<file path="src/rtl/pc_stack_sequencer_if.sv">
// Decoder-to-sequencer strobes plus the fetch address/stack depth returned to the decoder.
// Combinational bundle only (no latency). No backpressure; status pins exist only with PC_STACK_STATUS_EN.
// The master side is the instruction decoder; the slave side is pc_stack_sequencer.
interface pc_stack_sequencer_if #(
    parameter int PC_WIDTH = 13
);
    logic                pc_incr_en;
    logic                pc_j_en;
    logic                pc_call_en;
    logic                pc_ret_en;
    logic                pcl_wr_en;
    logic [7:0]          pcl_wr_data;
    logic [4:0]          pclath;
    logic [10:0]         j_addr;
    logic [PC_WIDTH-1:0] pc;
    logic [3:0]          stack_depth;
`ifdef PC_STACK_STATUS_EN
    logic                stack_flag_clr;
    logic                stack_ovf;
    logic                stack_unf;

    modport master (
        output pc_incr_en, pc_j_en, pc_call_en, pc_ret_en, pcl_wr_en,
        output pcl_wr_data, pclath, j_addr, stack_flag_clr,
        input  pc, stack_depth, stack_ovf, stack_unf
    );
    modport slave (
        input  pc_incr_en, pc_j_en, pc_call_en, pc_ret_en, pcl_wr_en,
        input  pcl_wr_data, pclath, j_addr, stack_flag_clr,
        output pc, stack_depth, stack_ovf, stack_unf
    );
`else
    modport master (
        output pc_incr_en, pc_j_en, pc_call_en, pc_ret_en, pcl_wr_en,
        output pcl_wr_data, pclath, j_addr,
        input  pc, stack_depth
    );
    modport slave (
        input  pc_incr_en, pc_j_en, pc_call_en, pc_ret_en, pcl_wr_en,
        input  pcl_wr_data, pclath, j_addr,
        output pc, stack_depth
    );
`endif
endinterface

</file>
<file path="src/rtl/pc_stack_sequencer.sv">
// PIC16F program counter with 8-level circular call/return stack; PC_STACK_STATUS_EN adds sticky ovf/unf flags.
// Latency: a strobe sampled at edge N shows its new pc right after edge N.
// Backpressure: none; strobes are single-cycle pulses, priority ret > call > j > pcl_wr > incr.
module pc_stack_sequencer #(
    parameter int                  PC_WIDTH     = 13,
    parameter int                  STACK_DEPTH  = 8,
    parameter logic [PC_WIDTH-1:0] RESET_VECTOR = 13'h0000
) (
    input logic                 clk,
    input logic                 rst,
    pc_stack_sequencer_if.slave bus
);
    localparam int         SPW       = $clog2(STACK_DEPTH);
    localparam logic [3:0] DEPTH_MAX = 4'(STACK_DEPTH);

    logic [PC_WIDTH-1:0] pc_q, pc_d;
    logic [PC_WIDTH-1:0] pc_inc, j_target, pcl_target;
    logic [PC_WIDTH-1:0] stack_q [STACK_DEPTH];
    logic [SPW-1:0]      sp_q, sp_d, sp_m1;
    logic [3:0]          depth_q, depth_d;
    logic                ret_win, call_win, push;

    assign pc_inc     = pc_q + PC_WIDTH'(1);
    assign j_target   = PC_WIDTH'({bus.pclath[4:3], bus.j_addr});
    assign pcl_target = PC_WIDTH'({bus.pclath, bus.pcl_wr_data});
    assign sp_m1      = sp_q - SPW'(1);
    assign ret_win    = bus.pc_ret_en;
    assign call_win   = bus.pc_call_en & ~bus.pc_ret_en;

    always_comb begin
        pc_d    = pc_q;
        sp_d    = sp_q;
        depth_d = depth_q;
        push    = 1'b0;
        if (ret_win) begin
            // An empty stack still pops circularly; only the depth count saturates.
            sp_d    = sp_m1;
            pc_d    = stack_q[sp_m1];
            depth_d = (depth_q == 4'd0) ? 4'd0 : depth_q - 4'd1;
        end else if (call_win) begin
            push    = 1'b1;
            sp_d    = sp_q + SPW'(1);
            pc_d    = j_target;
            depth_d = (depth_q == DEPTH_MAX) ? DEPTH_MAX : depth_q + 4'd1;
        end else if (bus.pc_j_en) begin
            pc_d = j_target;
        end else if (bus.pcl_wr_en) begin
            pc_d = pcl_target;
        end else if (bus.pc_incr_en) begin
            pc_d = pc_inc;
        end
    end

    always_ff @(posedge clk) begin
        if (rst) begin
            pc_q    <= RESET_VECTOR;
            sp_q    <= '0;
            depth_q <= 4'd0;
            for (int i = 0; i < STACK_DEPTH; i++) begin
                stack_q[i] <= '0;
            end
        end else begin
            pc_q    <= pc_d;
            sp_q    <= sp_d;
            depth_q <= depth_d;
            // A full stack overwrites its oldest slot, matching PIC behaviour.
            if (push) begin
                stack_q[sp_q] <= pc_inc;
            end
        end
    end

    assign bus.pc          = pc_q;
    assign bus.stack_depth = depth_q;

`ifdef PC_STACK_STATUS_EN
    logic ovf_q, unf_q, ovf_set, unf_set;

    assign ovf_set = call_win & (depth_q == DEPTH_MAX);
    assign unf_set = ret_win & (depth_q == 4'd0);

    // Set beats a coincident clear so an event in the clearing cycle is not lost.
    always_ff @(posedge clk) begin
        if (rst) begin
            ovf_q <= 1'b0;
            unf_q <= 1'b0;
        end else begin
            if (ovf_set)                 ovf_q <= 1'b1;
            else if (bus.stack_flag_clr) ovf_q <= 1'b0;
            if (unf_set)                 unf_q <= 1'b1;
            else if (bus.stack_flag_clr) unf_q <= 1'b0;
        end
    end

    assign bus.stack_ovf = ovf_q;
    assign bus.stack_unf = unf_q;
`endif
endmodule
</file>
<file path="src/flat_wrapper.sv">
// flat-port wrapper written by rule: the top's interface ports become plain ports
module pc_stack_sequencer_flat 
#(
    parameter int                  PC_WIDTH     = 13,
    parameter int                  STACK_DEPTH  = 8,
    parameter logic [PC_WIDTH-1:0] RESET_VECTOR = 13'h0000
)
  (clk, rst, bus_pc_incr_en, bus_pc_j_en, bus_pc_call_en, bus_pc_ret_en, bus_pcl_wr_en, bus_pcl_wr_data, bus_pclath, bus_j_addr, bus_pc, bus_stack_depth);
  pc_stack_sequencer_if #(.PC_WIDTH(PC_WIDTH)) bus_i ();
  input logic clk;
  input logic rst;
  input wire logic [$bits(bus_i.pc_incr_en)-1:0] bus_pc_incr_en;
  input wire logic [$bits(bus_i.pc_j_en)-1:0] bus_pc_j_en;
  input wire logic [$bits(bus_i.pc_call_en)-1:0] bus_pc_call_en;
  input wire logic [$bits(bus_i.pc_ret_en)-1:0] bus_pc_ret_en;
  input wire logic [$bits(bus_i.pcl_wr_en)-1:0] bus_pcl_wr_en;
  input wire logic [$bits(bus_i.pcl_wr_data)-1:0] bus_pcl_wr_data;
  input wire logic [$bits(bus_i.pclath)-1:0] bus_pclath;
  input wire logic [$bits(bus_i.j_addr)-1:0] bus_j_addr;
  output wire logic [$bits(bus_i.pc)-1:0] bus_pc;
  output wire logic [$bits(bus_i.stack_depth)-1:0] bus_stack_depth;
  assign bus_i.pc_incr_en = bus_pc_incr_en;
  assign bus_i.pc_j_en = bus_pc_j_en;
  assign bus_i.pc_call_en = bus_pc_call_en;
  assign bus_i.pc_ret_en = bus_pc_ret_en;
  assign bus_i.pcl_wr_en = bus_pcl_wr_en;
  assign bus_i.pcl_wr_data = bus_pcl_wr_data;
  assign bus_i.pclath = bus_pclath;
  assign bus_i.j_addr = bus_j_addr;
  assign bus_pc = bus_i.pc;
  assign bus_stack_depth = bus_i.stack_depth;
  pc_stack_sequencer #(.PC_WIDTH(PC_WIDTH), .STACK_DEPTH(STACK_DEPTH), .RESET_VECTOR(RESET_VECTOR)) u_core (.clk(clk), .rst(rst), .bus(bus_i));
endmodule
</file>
<file path="config.mk">
export PLATFORM = asap7
export DESIGN_NAME = pc_stack_sequencer_flat
export DESIGN_NICKNAME = d
export VERILOG_FILES = /design/src/rtl/pc_stack_sequencer_if.sv /design/src/rtl/pc_stack_sequencer.sv /design/src/flat_wrapper.sv
export SDC_FILE = /design/constraint.sdc
export NUM_CORES = 1
export LEC_CHECK = 0
export BUFFER_PORTS_ARGS = -buffer_cell BUFx3_ASAP7_75t_R
export CAP_MARGIN = 40
export CORE_MARGIN = 2.5
export CORE_UTILIZATION = 37
export CORNER = TC
export DETAILED_ROUTE_END_ITERATION = 10
export SETUP_SLACK_MARGIN = 10.0
export SLEW_MARGIN = 20
export SYNTH_ARGS = -nofsm -noshare
export SYNTH_HDL_FRONTEND = slang
export SYNTH_SLANG_ARGS = --single-unit
</file>
<file path="constraint.sdc">
# times in ps, capacitances in fF
create_clock -name clk -period 300 [get_ports clk]
set_clock_uncertainty 5 [all_clocks]
set_input_delay 60 -clock clk [delete_from_list [all_inputs] [get_ports clk]]
set_output_delay 60 -clock clk [all_outputs]
set_load 1 [all_outputs]
</file>
==> results of run 1 <==
critical path, delay by kind of cell (launching register included):
family	cells	cell delay, ps
flip-flops	1	78
AND/OR/NAND/NOR	2	58
AO/OA/AOI/OAI	4	103
buffers and inverters	1	30
cells in the mapped netlist (2+ instances only):
cell	n	area, um^2
OR4x1_ASAP7_75t_R	13	1.33
OAI22x1_ASAP7_75t_R	6	0.875
AO221x1_ASAP7_75t_R	9	1.31
BUFx2_ASAP7_75t_R	64	4.67
AOI221x1_ASAP7_75t_R	3	0.612
OA22x2_ASAP7_75t_R	3	0.437
OAI21x1_ASAP7_75t_R	106	12.4
AND4x1_ASAP7_75t_R	8	0.816
AOI211x1_ASAP7_75t_R	5	0.875
AND2x2_ASAP7_75t_R	19	1.66
OA21x2_ASAP7_75t_R	53	5.41
AOI21x1_ASAP7_75t_R	7	0.816
DFFHQNx1_ASAP7_75t_R	124	36.2
OA211x2_ASAP7_75t_R	37	4.32
AND3x1_ASAP7_75t_R	20	1.75
NOR2x1_ASAP7_75t_R	11	0.962
XNOR2x1_ASAP7_75t_R	2	0.350
OA222x2_ASAP7_75t_R	2	0.350
AO21x1_ASAP7_75t_R	43	3.76
NAND2x1_ASAP7_75t_R	30	2.62
INVx1_ASAP7_75t_R	56	2.45
OR2x2_ASAP7_75t_R	10	0.875
XNOR2x2_ASAP7_75t_R	14	2.25
AO22x1_ASAP7_75t_R	2	0.262
OR3x1_ASAP7_75t_R	94	8.22
final cells by class:
class | instances | area, um^2 | area share
multi-input combinational | 502 | 53.0 | 0.461
sequential | 124 | 36.2 | 0.315
timing repair buffer | 146 | 14.0 | 0.121
clock buffer | 24 | 4.91 | 0.0427
tap | 118 | 3.44 | 0.0299
inverter | 56 | 2.48 | 0.0215
clock inverter | 8 | 1.01 | 0.00875
routing by layer:
| layer | GRT usage | up-vias | wire length, um |
|---|---|---|---|
| M1 | - | 2852 | - |
| M2 | 0.168 | 4321 | 1120 |
| M3 | 0.129 | 443 | 1210 |
| M4 | 0.0183 | 25 | 224 |
| M5 | 0.0121 | 0 | 26 |
| M6 | 0 | 0 | 0 |
| M7 | 0 | - | 0 |
path summary, 6_finish.rpt:
kind	start	endpoint	slack, ps	cells past startpoint
hold reg to reg	u_core.stack_q[4][8]$_SDFFCE_PN0P_	u_core.stack_q[4][8]$_SDFFCE_PN0P_	57	2
setup / recovery	u_core.sp_q[1]$_SDFFE_PP0P_	u_core.bus.pc[7]$_SDFFE_PP0P_	5	7
hold / removal	bus_j_addr[3]	u_core.bus.pc[3]$_SDFFE_PP0P_	3	3
setup reg to reg	u_core.sp_q[1]$_SDFFE_PP0P_	u_core.bus.pc[7]$_SDFFE_PP0P_	5	7
power groups by stage:
stage               combinational [mW]  clock (mW)  sequential, mW
floorplan                        0.209           0           0.547
global placement                 0.289           0           0.550
detailed placement               0.288           0           0.550
CTS                              0.292       0.587           0.535
global route                     0.312       0.602           0.535
finish                           0.301       0.583           0.535
cell usage in the layout (no fill, tap or decap), types with 2 or more instances in the layout:
cell type and instances:
INVx5_ASAP7_75t_R 3, OR4x1_ASAP7_75t_R 13, OAI21x1_ASAP7_75t_R 106, BUFx6f_ASAP7_75t_R 19, BUFx3_ASAP7_75t_R 124, OA22x2_ASAP7_75t_R 3, XNOR2x1_ASAP7_75t_R 2, AND2x2_ASAP7_75t_R 17
OAI22x1_ASAP7_75t_R 6, BUFx2_ASAP7_75t_R 2, AO221x1_ASAP7_75t_R 9, AOI21x1_ASAP7_75t_R 7, DFFHQNx2_ASAP7_75t_R 2, AND2x4_ASAP7_75t_R 2, INVx6_ASAP7_75t_R 2, AND4x1_ASAP7_75t_R 8
OR3x1_ASAP7_75t_R 94, BUFx4f_ASAP7_75t_R 4, OR2x2_ASAP7_75t_R 10, OA211x2_ASAP7_75t_R 37, AOI211x1_ASAP7_75t_R 5, AO22x2_ASAP7_75t_R 2, AOI221x1_ASAP7_75t_R 3, AO21x1_ASAP7_75t_R 43
XNOR2x2_ASAP7_75t_R 14, DFFHQNx1_ASAP7_75t_R 122, INVx3_ASAP7_75t_R 2, NAND2x1_ASAP7_75t_R 30, BUFx24_ASAP7_75t_R 2, OA222x2_ASAP7_75t_R 2, NOR2x1_ASAP7_75t_R 11, INVx2_ASAP7_75t_R 2
OA21x2_ASAP7_75t_R 53, BUFx10_ASAP7_75t_R 18, INVx1_ASAP7_75t_R 54, AND3x1_ASAP7_75t_R 19
stage by stage:
stage / util / hold slack, ps
after detailed placement: 0.419 / 56.6
after CTS: 0.444 / 1.08
after global placement: 0.419 / 56.3
after floorplan: - / 54.9
final: 0.449 / 3.06
after global routing: 0.449 / 0.373
what timing repair did:
item,CTS,global route
gates cloned,0,1
pin swaps,6,8
setup buffers,2,12
endpoints found under the setup margin,7,21
hold endpoints to repair,0,0
resized for setup,4,8
logic make-up after synthesis:
family          count (synthesis)  synth area share
compound gates                278             0.329
flops                         124             0.375
xor+xnor                       16            0.0269
buf+inv                       122            0.0762
simple gates                  208             0.193
state kept, by name (all words and copies together) (netlist names):
register,flops
u_core.bus.pc,13
u_core.sp_q,3
u_core.bus.stack_depth,4
u_core.stack_q,104
==> run metrics, run 1 <==
sum of negative setup slack 0 ps; combined area of all synthesized cells 96.4 um^2; leakage dissipation 117 nW; via count 7,641; fin crit share 0.985; worst setup slack after placement 10.1 ps; gpl congestion 0.556; Finished Layout Cells 978; drt first pass iters 4; fraction of final layout cells sized beyond drive strength 1 0.378; buffer depth of the longest clock path 2; net switching fraction of the power 0.283; overall overflow remaining after global route 0; Largest stage delay, worst path 78 ps; largest net degree at the start of global routing 50; max-slew violation count 0; Async SR Flop Fraction 0; wire length of the first global-routing pass 3.83 mm; input/output buffers 47; power share of the clock group 0.411; largest vdd supply drop 0.00476 V; number of synthesized register bits 124; worst setup margin 4.65 ps; crit path capture type flop; per-instance average area after synthesis 0.129 um^2; Routed WL per cell 2.65 um; number of antenna cells inserted 0; height of the die 21.1 um; cell total after placement 931; leading register cell type out of synthesis DFFHQNx1_ASAP7_75t_R; sequential-to-total area share from yosys stat 0.375; drt initial violations 168; global-route usage over all layers 0.0675; Initial Util 0.376; cells along the critical path BUFx6f, AND2x4, AO21x1, AO22x2, OR4x1, OA211x2, AOI211x1; die footprint 447 um^2; number of maximum-capacitance constraint violations 0; Hold/Removal Path Class input port to flop; total design power 1.42 mW; P per Cell Area 12,300 nW/um^2; Reg clk slew, reported paths 15 ps; CTS Root Buffer Type BUFx4_ASAP7_75t_R; synthesized instance count 748; switching power total 401 uW; HPWL after detailed placement 1.86 mm; final hold violation count 0; headroom to the max-slew limit 0.604; worst setup path class flop to flop; drt total wl 2.59 mm; maximum fanout count along the critical path 6; DRC violation count after routing 0; Die Span X 21.1 um; Placed Area 107 um^2; total of endpoints with negative setup slack in the final report 0; number of rows created at floorplan 59; critical path arrival 355 ps; setup repair after global routing missed its margin yes; H-Tree Depth 4; Vias/cell 7.81; outcome finished, final reports clean; via count of the first global-routing pass 6,525; hold buffers post-CTS 0; Floorplan Core Area 256 um^2; ports placed on the boundary 48; layout net count 878; TritonCTS clock tree done; final design area excluding fillers 115 um^2; logic gate share of total power 0.212; Int Pwr 1.02 mW; area added between synthesis and finish 19.3%; worst-path cell with the longest stage delay DFFHQNx2_ASAP7_75t_R; Peak Freq 3390 MHz; DRT antenna net count 0; Min Clock Period, post-route 295 ps; number of buffers created by CTS 17; Synth Warn # 1; clock latency on the worst-skew pair 85 ps; Reg power frac 0.377; Critical Path Start Type flop; CP required 359 ps; clock net sink count 124; number of distinct library cells after synthesis 32; slew of the pin with the lowest slew margin 127 ps; fillcell total 1,302; nets in the synthesized netlist 779
Power figures use the tool's default switching activity.
==> inputs of run 2 (changes only) <==
Settings changed: CTS_BUF_LIST set to BUFx8_ASAP7_75t_R BUFx16f_ASAP7_75t_R.
==> run metrics, run 2 (same netlist as run 1, synthesis figures left out) <==
outcome finished, final reports clean; number of buffers created by CTS 17; crit path to u_core.bus.pc[7]$_SDFFE_PP0P_; M3 layer wire length in the routed design 1.21 mm; buffer depth of the longest clock path 2; commonest cells after routing, fill and taps aside DFFHQNx1_ASAP7_75t_R (123), BUFx3_ASAP7_75t_R (115), OAI21x1_ASAP7_75t_R (106); Largest register FFs 104; fillcell total 1,286; CP required 351 ps; number of antenna cells inserted 0; maximum fanout count along the critical path 6; Reg clk slew, reported paths 12 ps; M2 routed wirelength after detailed routing 1.14 mm; Initial Util 0.376; register name with the most flops u_core.stack_q; worst hold-check slack 10.8 ps; final design area excluding fillers 116 um^2; largest vdd supply drop 0.00698 V; drt first pass iters 4; wire length of the first global-routing pass 3.83 mm; final design utilization 0.452; Routed WL per cell 2.68 um; Hold/Removal Path Class input port to flop; overall overflow remaining after global route 0; number of rows created at floorplan 59; slew of the pin with the lowest slew margin 128 ps; Min Clock Period, post-route 295 ps; critical path arrival 347 ps; Vias/cell 7.79; H-Tree Depth 4; number of maximum-capacitance constraint violations 0; TritonCTS clock tree done; largest net degree at the start of global routing 50; clock net sink count 124; DRC violation count after routing 0; gpl congestion 0.556; P per Cell Area 13,300 nW/um^2; height of the die 21.1 um; input/output buffers 47; Floorplan Core Area 256 um^2; drt total wl 2.60 mm; worst flop-to-flop path startpoint u_core.sp_q[1]$_SDFFE_PP0P_; drt initial violations 168; layout net count 871; ports placed on the boundary 48; fin crit share 0.985; Placed Area 107 um^2; total area of sequential cells 36.2 um^2; via count of the first global-routing pass 6,504; die footprint 447 um^2; startpoint of the most critical setup path u_core.sp_q[1]$_SDFFE_PP0P_; worst setup path class flop to flop; most frequent standard cell in the layout excluding fill and tap cells DFFHQNx1_ASAP7_75t_R; CTS Root Buffer Type BUFx8_ASAP7_75t_R; via count 7,567; Die Span X 21.1 um; HPWL after detailed placement 1.86 mm; total of endpoints with negative setup slack in the final report 0; multi-input logic area 53.0 um^2; M4 routed wirelength 218 um; Critical Path Start Type flop; setup slack on the worst flop-to-flop path 5 ps; DRT antenna net count 0; fraction of final layout cells sized beyond drive strength 1 0.369; final hold violation count 0; FF-to-FF path depth 7; total design power 1.55 mW; area added between synthesis and finish 20.3%; crit path capture type flop; leakage dissipation 118 nW; max-slew violation count 0; setup repair after global routing missed its margin yes; endpoint of the lowest-slack register-to-register path u_core.bus.pc[7]$_SDFFE_PP0P_; Peak Freq 3390 MHz; clock latency on the worst-skew pair 80 ps; global-route usage over all layers 0.0676; headroom to the max-slew limit 0.600
==> run 2: cell types whose count changed in the layout (fill, tap and decap cells not counted), sizes merged <==
cell and change:
INV +4, BUF -11
==> run 2: worst min-delay path by stage <==
stage,endpoint,cells after the start,startpoint,slack (ps)
finish,u_core.bus.pc[3]$_SDFFE_PP0P_,3,bus_j_addr[3],11
global route,u_core.bus.pc[3]$_SDFFE_PP0P_,3,bus_j_addr[3],10
CTS,u_core.bus.pc[3]$_SDFFE_PP0P_,3,bus_j_addr[3],10
detailed placement,u_core.stack_q[4][0]$_SDFFCE_PN0P_,2,u_core.stack_q[4][0]$_SDFFCE_PN0P_,57
global placement,u_core.stack_q[4][8]$_SDFFCE_PN0P_,2,u_core.stack_q[4][8]$_SDFFCE_PN0P_,56
floorplan,u_core.stack_q[5][1]$_SDFFCE_PN0P_,2,u_core.stack_q[5][1]$_SDFFCE_PN0P_,55
==> run 2: report_power, final <==
part | total [mW] | leakage [nW] | internal, mW | switching [mW]
Combinational | 0.300 | 80.1 | 0.143 | 0.157
Sequential | 0.537 | 27.4 | 0.521 | 0.0162
Clock | 0.709 | 10.8 | 0.450 | 0.259
Total | 1.55 | 118 | 1.11 | 0.432
==> run 2: routing by layer <==
metal,share of wire,global-route usage,vias to the layer above
M2,0.44,0.166,4279
M6,0,0,0
M4,0.084,0.0189,29
M3,0.46,0.130,421
M7,0,0,-
M1,-,-,2838
M5,0.011,0.0118,0
==> run 2: repair_timing <==
item | 4_1_cts | 5_1_grt
pin swaps | 2 | 6
setup buffers | 0 | 7
resized for setup | 4 | 11
cloned | 0 | 1
hold buffers | 0 | 0
endpoints found under the setup margin | 8 | 23
endpoints found under the hold margin | 0 | 0
==> run 2: critical path: stages (launching register included) <==
cell and delay (ps):
DFFHQNx2_ASAP7_75t_R 76, BUFx6f_ASAP7_75t_R 30, AND2x4_ASAP7_75t_R 20, AO21x1_ASAP7_75t_R 22, AO22x2_ASAP7_75t_R 27, OR4x1_ASAP7_75t_R 38
OA211x2_ASAP7_75t_R 39, AOI211x1_ASAP7_75t_R 14
==> run 2: layout make-up <==
class / count / share of cell area
Multi-Input combinational cell: 502 / 0.457
Clock buffer: 20 / 0.0528
Clock inverter: 12 / 0.0104
Sequential cell: 124 / 0.312
Timing Repair Buffer: 139 / 0.116
Inverter: 56 / 0.0214
Tap cell: 118 / 0.0297
==> run 2: through the flow <==
stage / setup TNS [ps] / std cells / setup WS [ps]
after floorplan: -124 / 748 / -20.1
after global placement: 0 / 931 / 9.65
after detailed placement: 0 / 931 / 10.1
after CTS: 0 / 963 / 4.11
after global routing: -5.43 / 971 / -2.91
final: 0 / 971 / 4.58
==> inputs of run 3 (changes only) <==
Settings changed: BUFFER_PORTS_ARGS -buffer_cell BUFx3_ASAP7_75t_R to unset, DONT_BUFFER_PORTS set to 1, REMOVE_ABC_BUFFERS set to 1.
==> run metrics, run 3 (same netlist as run 1, synthesis figures left out) <==
height of the die 21.1 um; input/output buffers 0; Worst path most repeated cell OR4x1_ASAP7_75t_R; worst setup margin 2.31 ps; Largest register FFs 104; M4 routed wirelength 361 um; maximum fanout count along the critical path 5; outcome finished, final reports clean; headroom to the max-slew limit 0.513; P per Cell Area 14,000 nW/um^2; setup repair after global routing missed its margin yes; switching power total 431 uW; largest vdd supply drop 0.00589 V; Peak Freq 3360 MHz; Largest stage delay, worst path 53 ps; TritonCTS clock tree done; number of buffers created by CTS 17; gpl congestion 0.577; worst hold-check slack 2.13 ps; final hold violation count 0; largest net degree at the start of global routing 108; cells along the critical path OR4x1, OR3x2, XNOR2x2, AO21x1, OR4x1, OA211x2; ports placed on the boundary 48; CP required 364 ps; multi-input logic area 53.1 um^2; Reg power frac 0.343; M3 layer wire length in the routed design 1.18 mm; M2 routed wirelength after detailed routing 1.11 mm; via count 7,533; Vias/cell 8.22; buffer depth of the longest clock path 2; Initial Util 0.376; clock net sink count 124; cell total after placement 875; area added between synthesis and finish 15.7%; Routed WL per cell 2.96 um; fillcell total 1,235; DRT antenna net count 0; slew of the pin with the lowest slew margin 156 ps; H-Tree Depth 4; number of rows created at floorplan 59; DRC violation count after routing 0; clock latency on the worst-skew pair 82 ps; Finished Layout Cells 916; Hold/Removal Path Class input port to flop; via count of the first global-routing pass 6,710; overall overflow remaining after global route 0; Critical Path Start Type flop; DR top layer M5; worst setup slack after placement 3.00 ps; register name with the most flops u_core.stack_q; Reg clk slew, reported paths 13 ps; number of maximum-capacitance constraint violations 0; logic gate share of total power 0.170; drt first pass iters 4; number of antenna cells inserted 0; Die Span X 21.1 um; die footprint 447 um^2; HPWL after detailed placement 1.91 mm; sum of negative setup slack 0 ps; most frequent standard cell in the layout excluding fill and tap cells DFFHQNx1_ASAP7_75t_R; layout net count 816; net switching fraction of the power 0.275; final design area excluding fillers 112 um^2; total of endpoints with negative setup slack in the final report 0; wire length of the first global-routing pass 4.01 mm; worst setup path class flop to flop; drt total wl 2.71 mm; fraction of final layout cells sized beyond drive strength 1 0.331; worst-path cell with the longest stage delay DFFHQNx1_ASAP7_75t_R; Min Clock Period, post-route 298 ps; critical path arrival 362 ps; CTS Root Buffer Type BUFx8_ASAP7_75t_R; power share of the clock group 0.486; drt initial violations 172; fin crit share 0.992; total area of sequential cells 36.2 um^2; max-slew violation count 0; commonest cells after routing, fill and taps aside DFFHQNx1_ASAP7_75t_R (122), OAI21x1_ASAP7_75t_R (106), OR3x1_ASAP7_75t_R (94); Floorplan Core Area 256 um^2; Int Pwr 1.13 mW; leakage dissipation 113 nW; global-route usage over all layers 0.0717; crit path capture type flop; Placed Area 102 um^2
run 3: worst paths after layout:
| path | end | slack [ps] | start | cells after the start |
|---|---|---|---|---|
| max reg2reg | u_core.bus.pc[9]$_SDFFE_PP0P_ | 2 | u_core.bus.pc[3]$_SDFFE_PP0P_ | 6 |
| min reg2reg | u_core.stack_q[5][1]$_SDFFCE_PN0P_ | 57 | u_core.stack_q[5][1]$_SDFFCE_PN0P_ | 2 |
| max | u_core.bus.pc[9]$_SDFFE_PP0P_ | 2 | u_core.bus.pc[3]$_SDFFE_PP0P_ | 6 |
| min | u_core.bus.pc[4]$_SDFFE_PP0P_ | 2 | bus_j_addr[4] | 3 |
run 3: cell type report:
cell class	count	area share
multi-input cells	502	0.476
flip-flops and latches	124	0.325
repair buffers	84	0.0775
clock buffers	21	0.0591
well taps	118	0.0309
inverters	56	0.0222
clock inverters	11	0.00981
run 3: power groups by stage:
stage               logic [mW]  registers (mW)  clock network (mW)
global route             0.277           0.537               0.782
finish                   0.266           0.537               0.761
global placement         0.254           0.549                   0
detailed placement       0.254           0.549                   0
floorplan                0.172           0.564                   0
CTS                      0.259           0.536               0.764
run 3: metrics by stage:
stage | utilization | power, mW
after floorplan | - | 0.736
after global placement | 0.400 | 0.803
after detailed placement | 0.400 | 0.804
after CTS | 0.432 | 1.56
after global routing | 0.435 | 1.60
final | 0.435 | 1.56
run 3: timing repair:
| item | in CTS | in global routing |
|---|---|---|
| setup buffers | 0 | 2 |
| pin swaps | 10 | 10 |
| endpoints found under the hold margin | 7 | 0 |
| hold buffers | 7 | 0 |
| setup endpoints to repair | 14 | 35 |
| resized for setup | 2 | 14 |
run 3: critical path, delay by kind of cell (launching register included):
family,cells,cell delay (ps)
compound gates,2,58
xor+xnor,1,32
flops,1,53
simple gates,3,137
run 3: routing by layer:
layer / vias up / global-route usage
M2: 4215 / 0.178
M3: 555 / 0.127
M7: - / 0
M6: 0 / 0
M1: 2727 / -
M4: 36 / 0.0280
M5: 0 / 0.0168
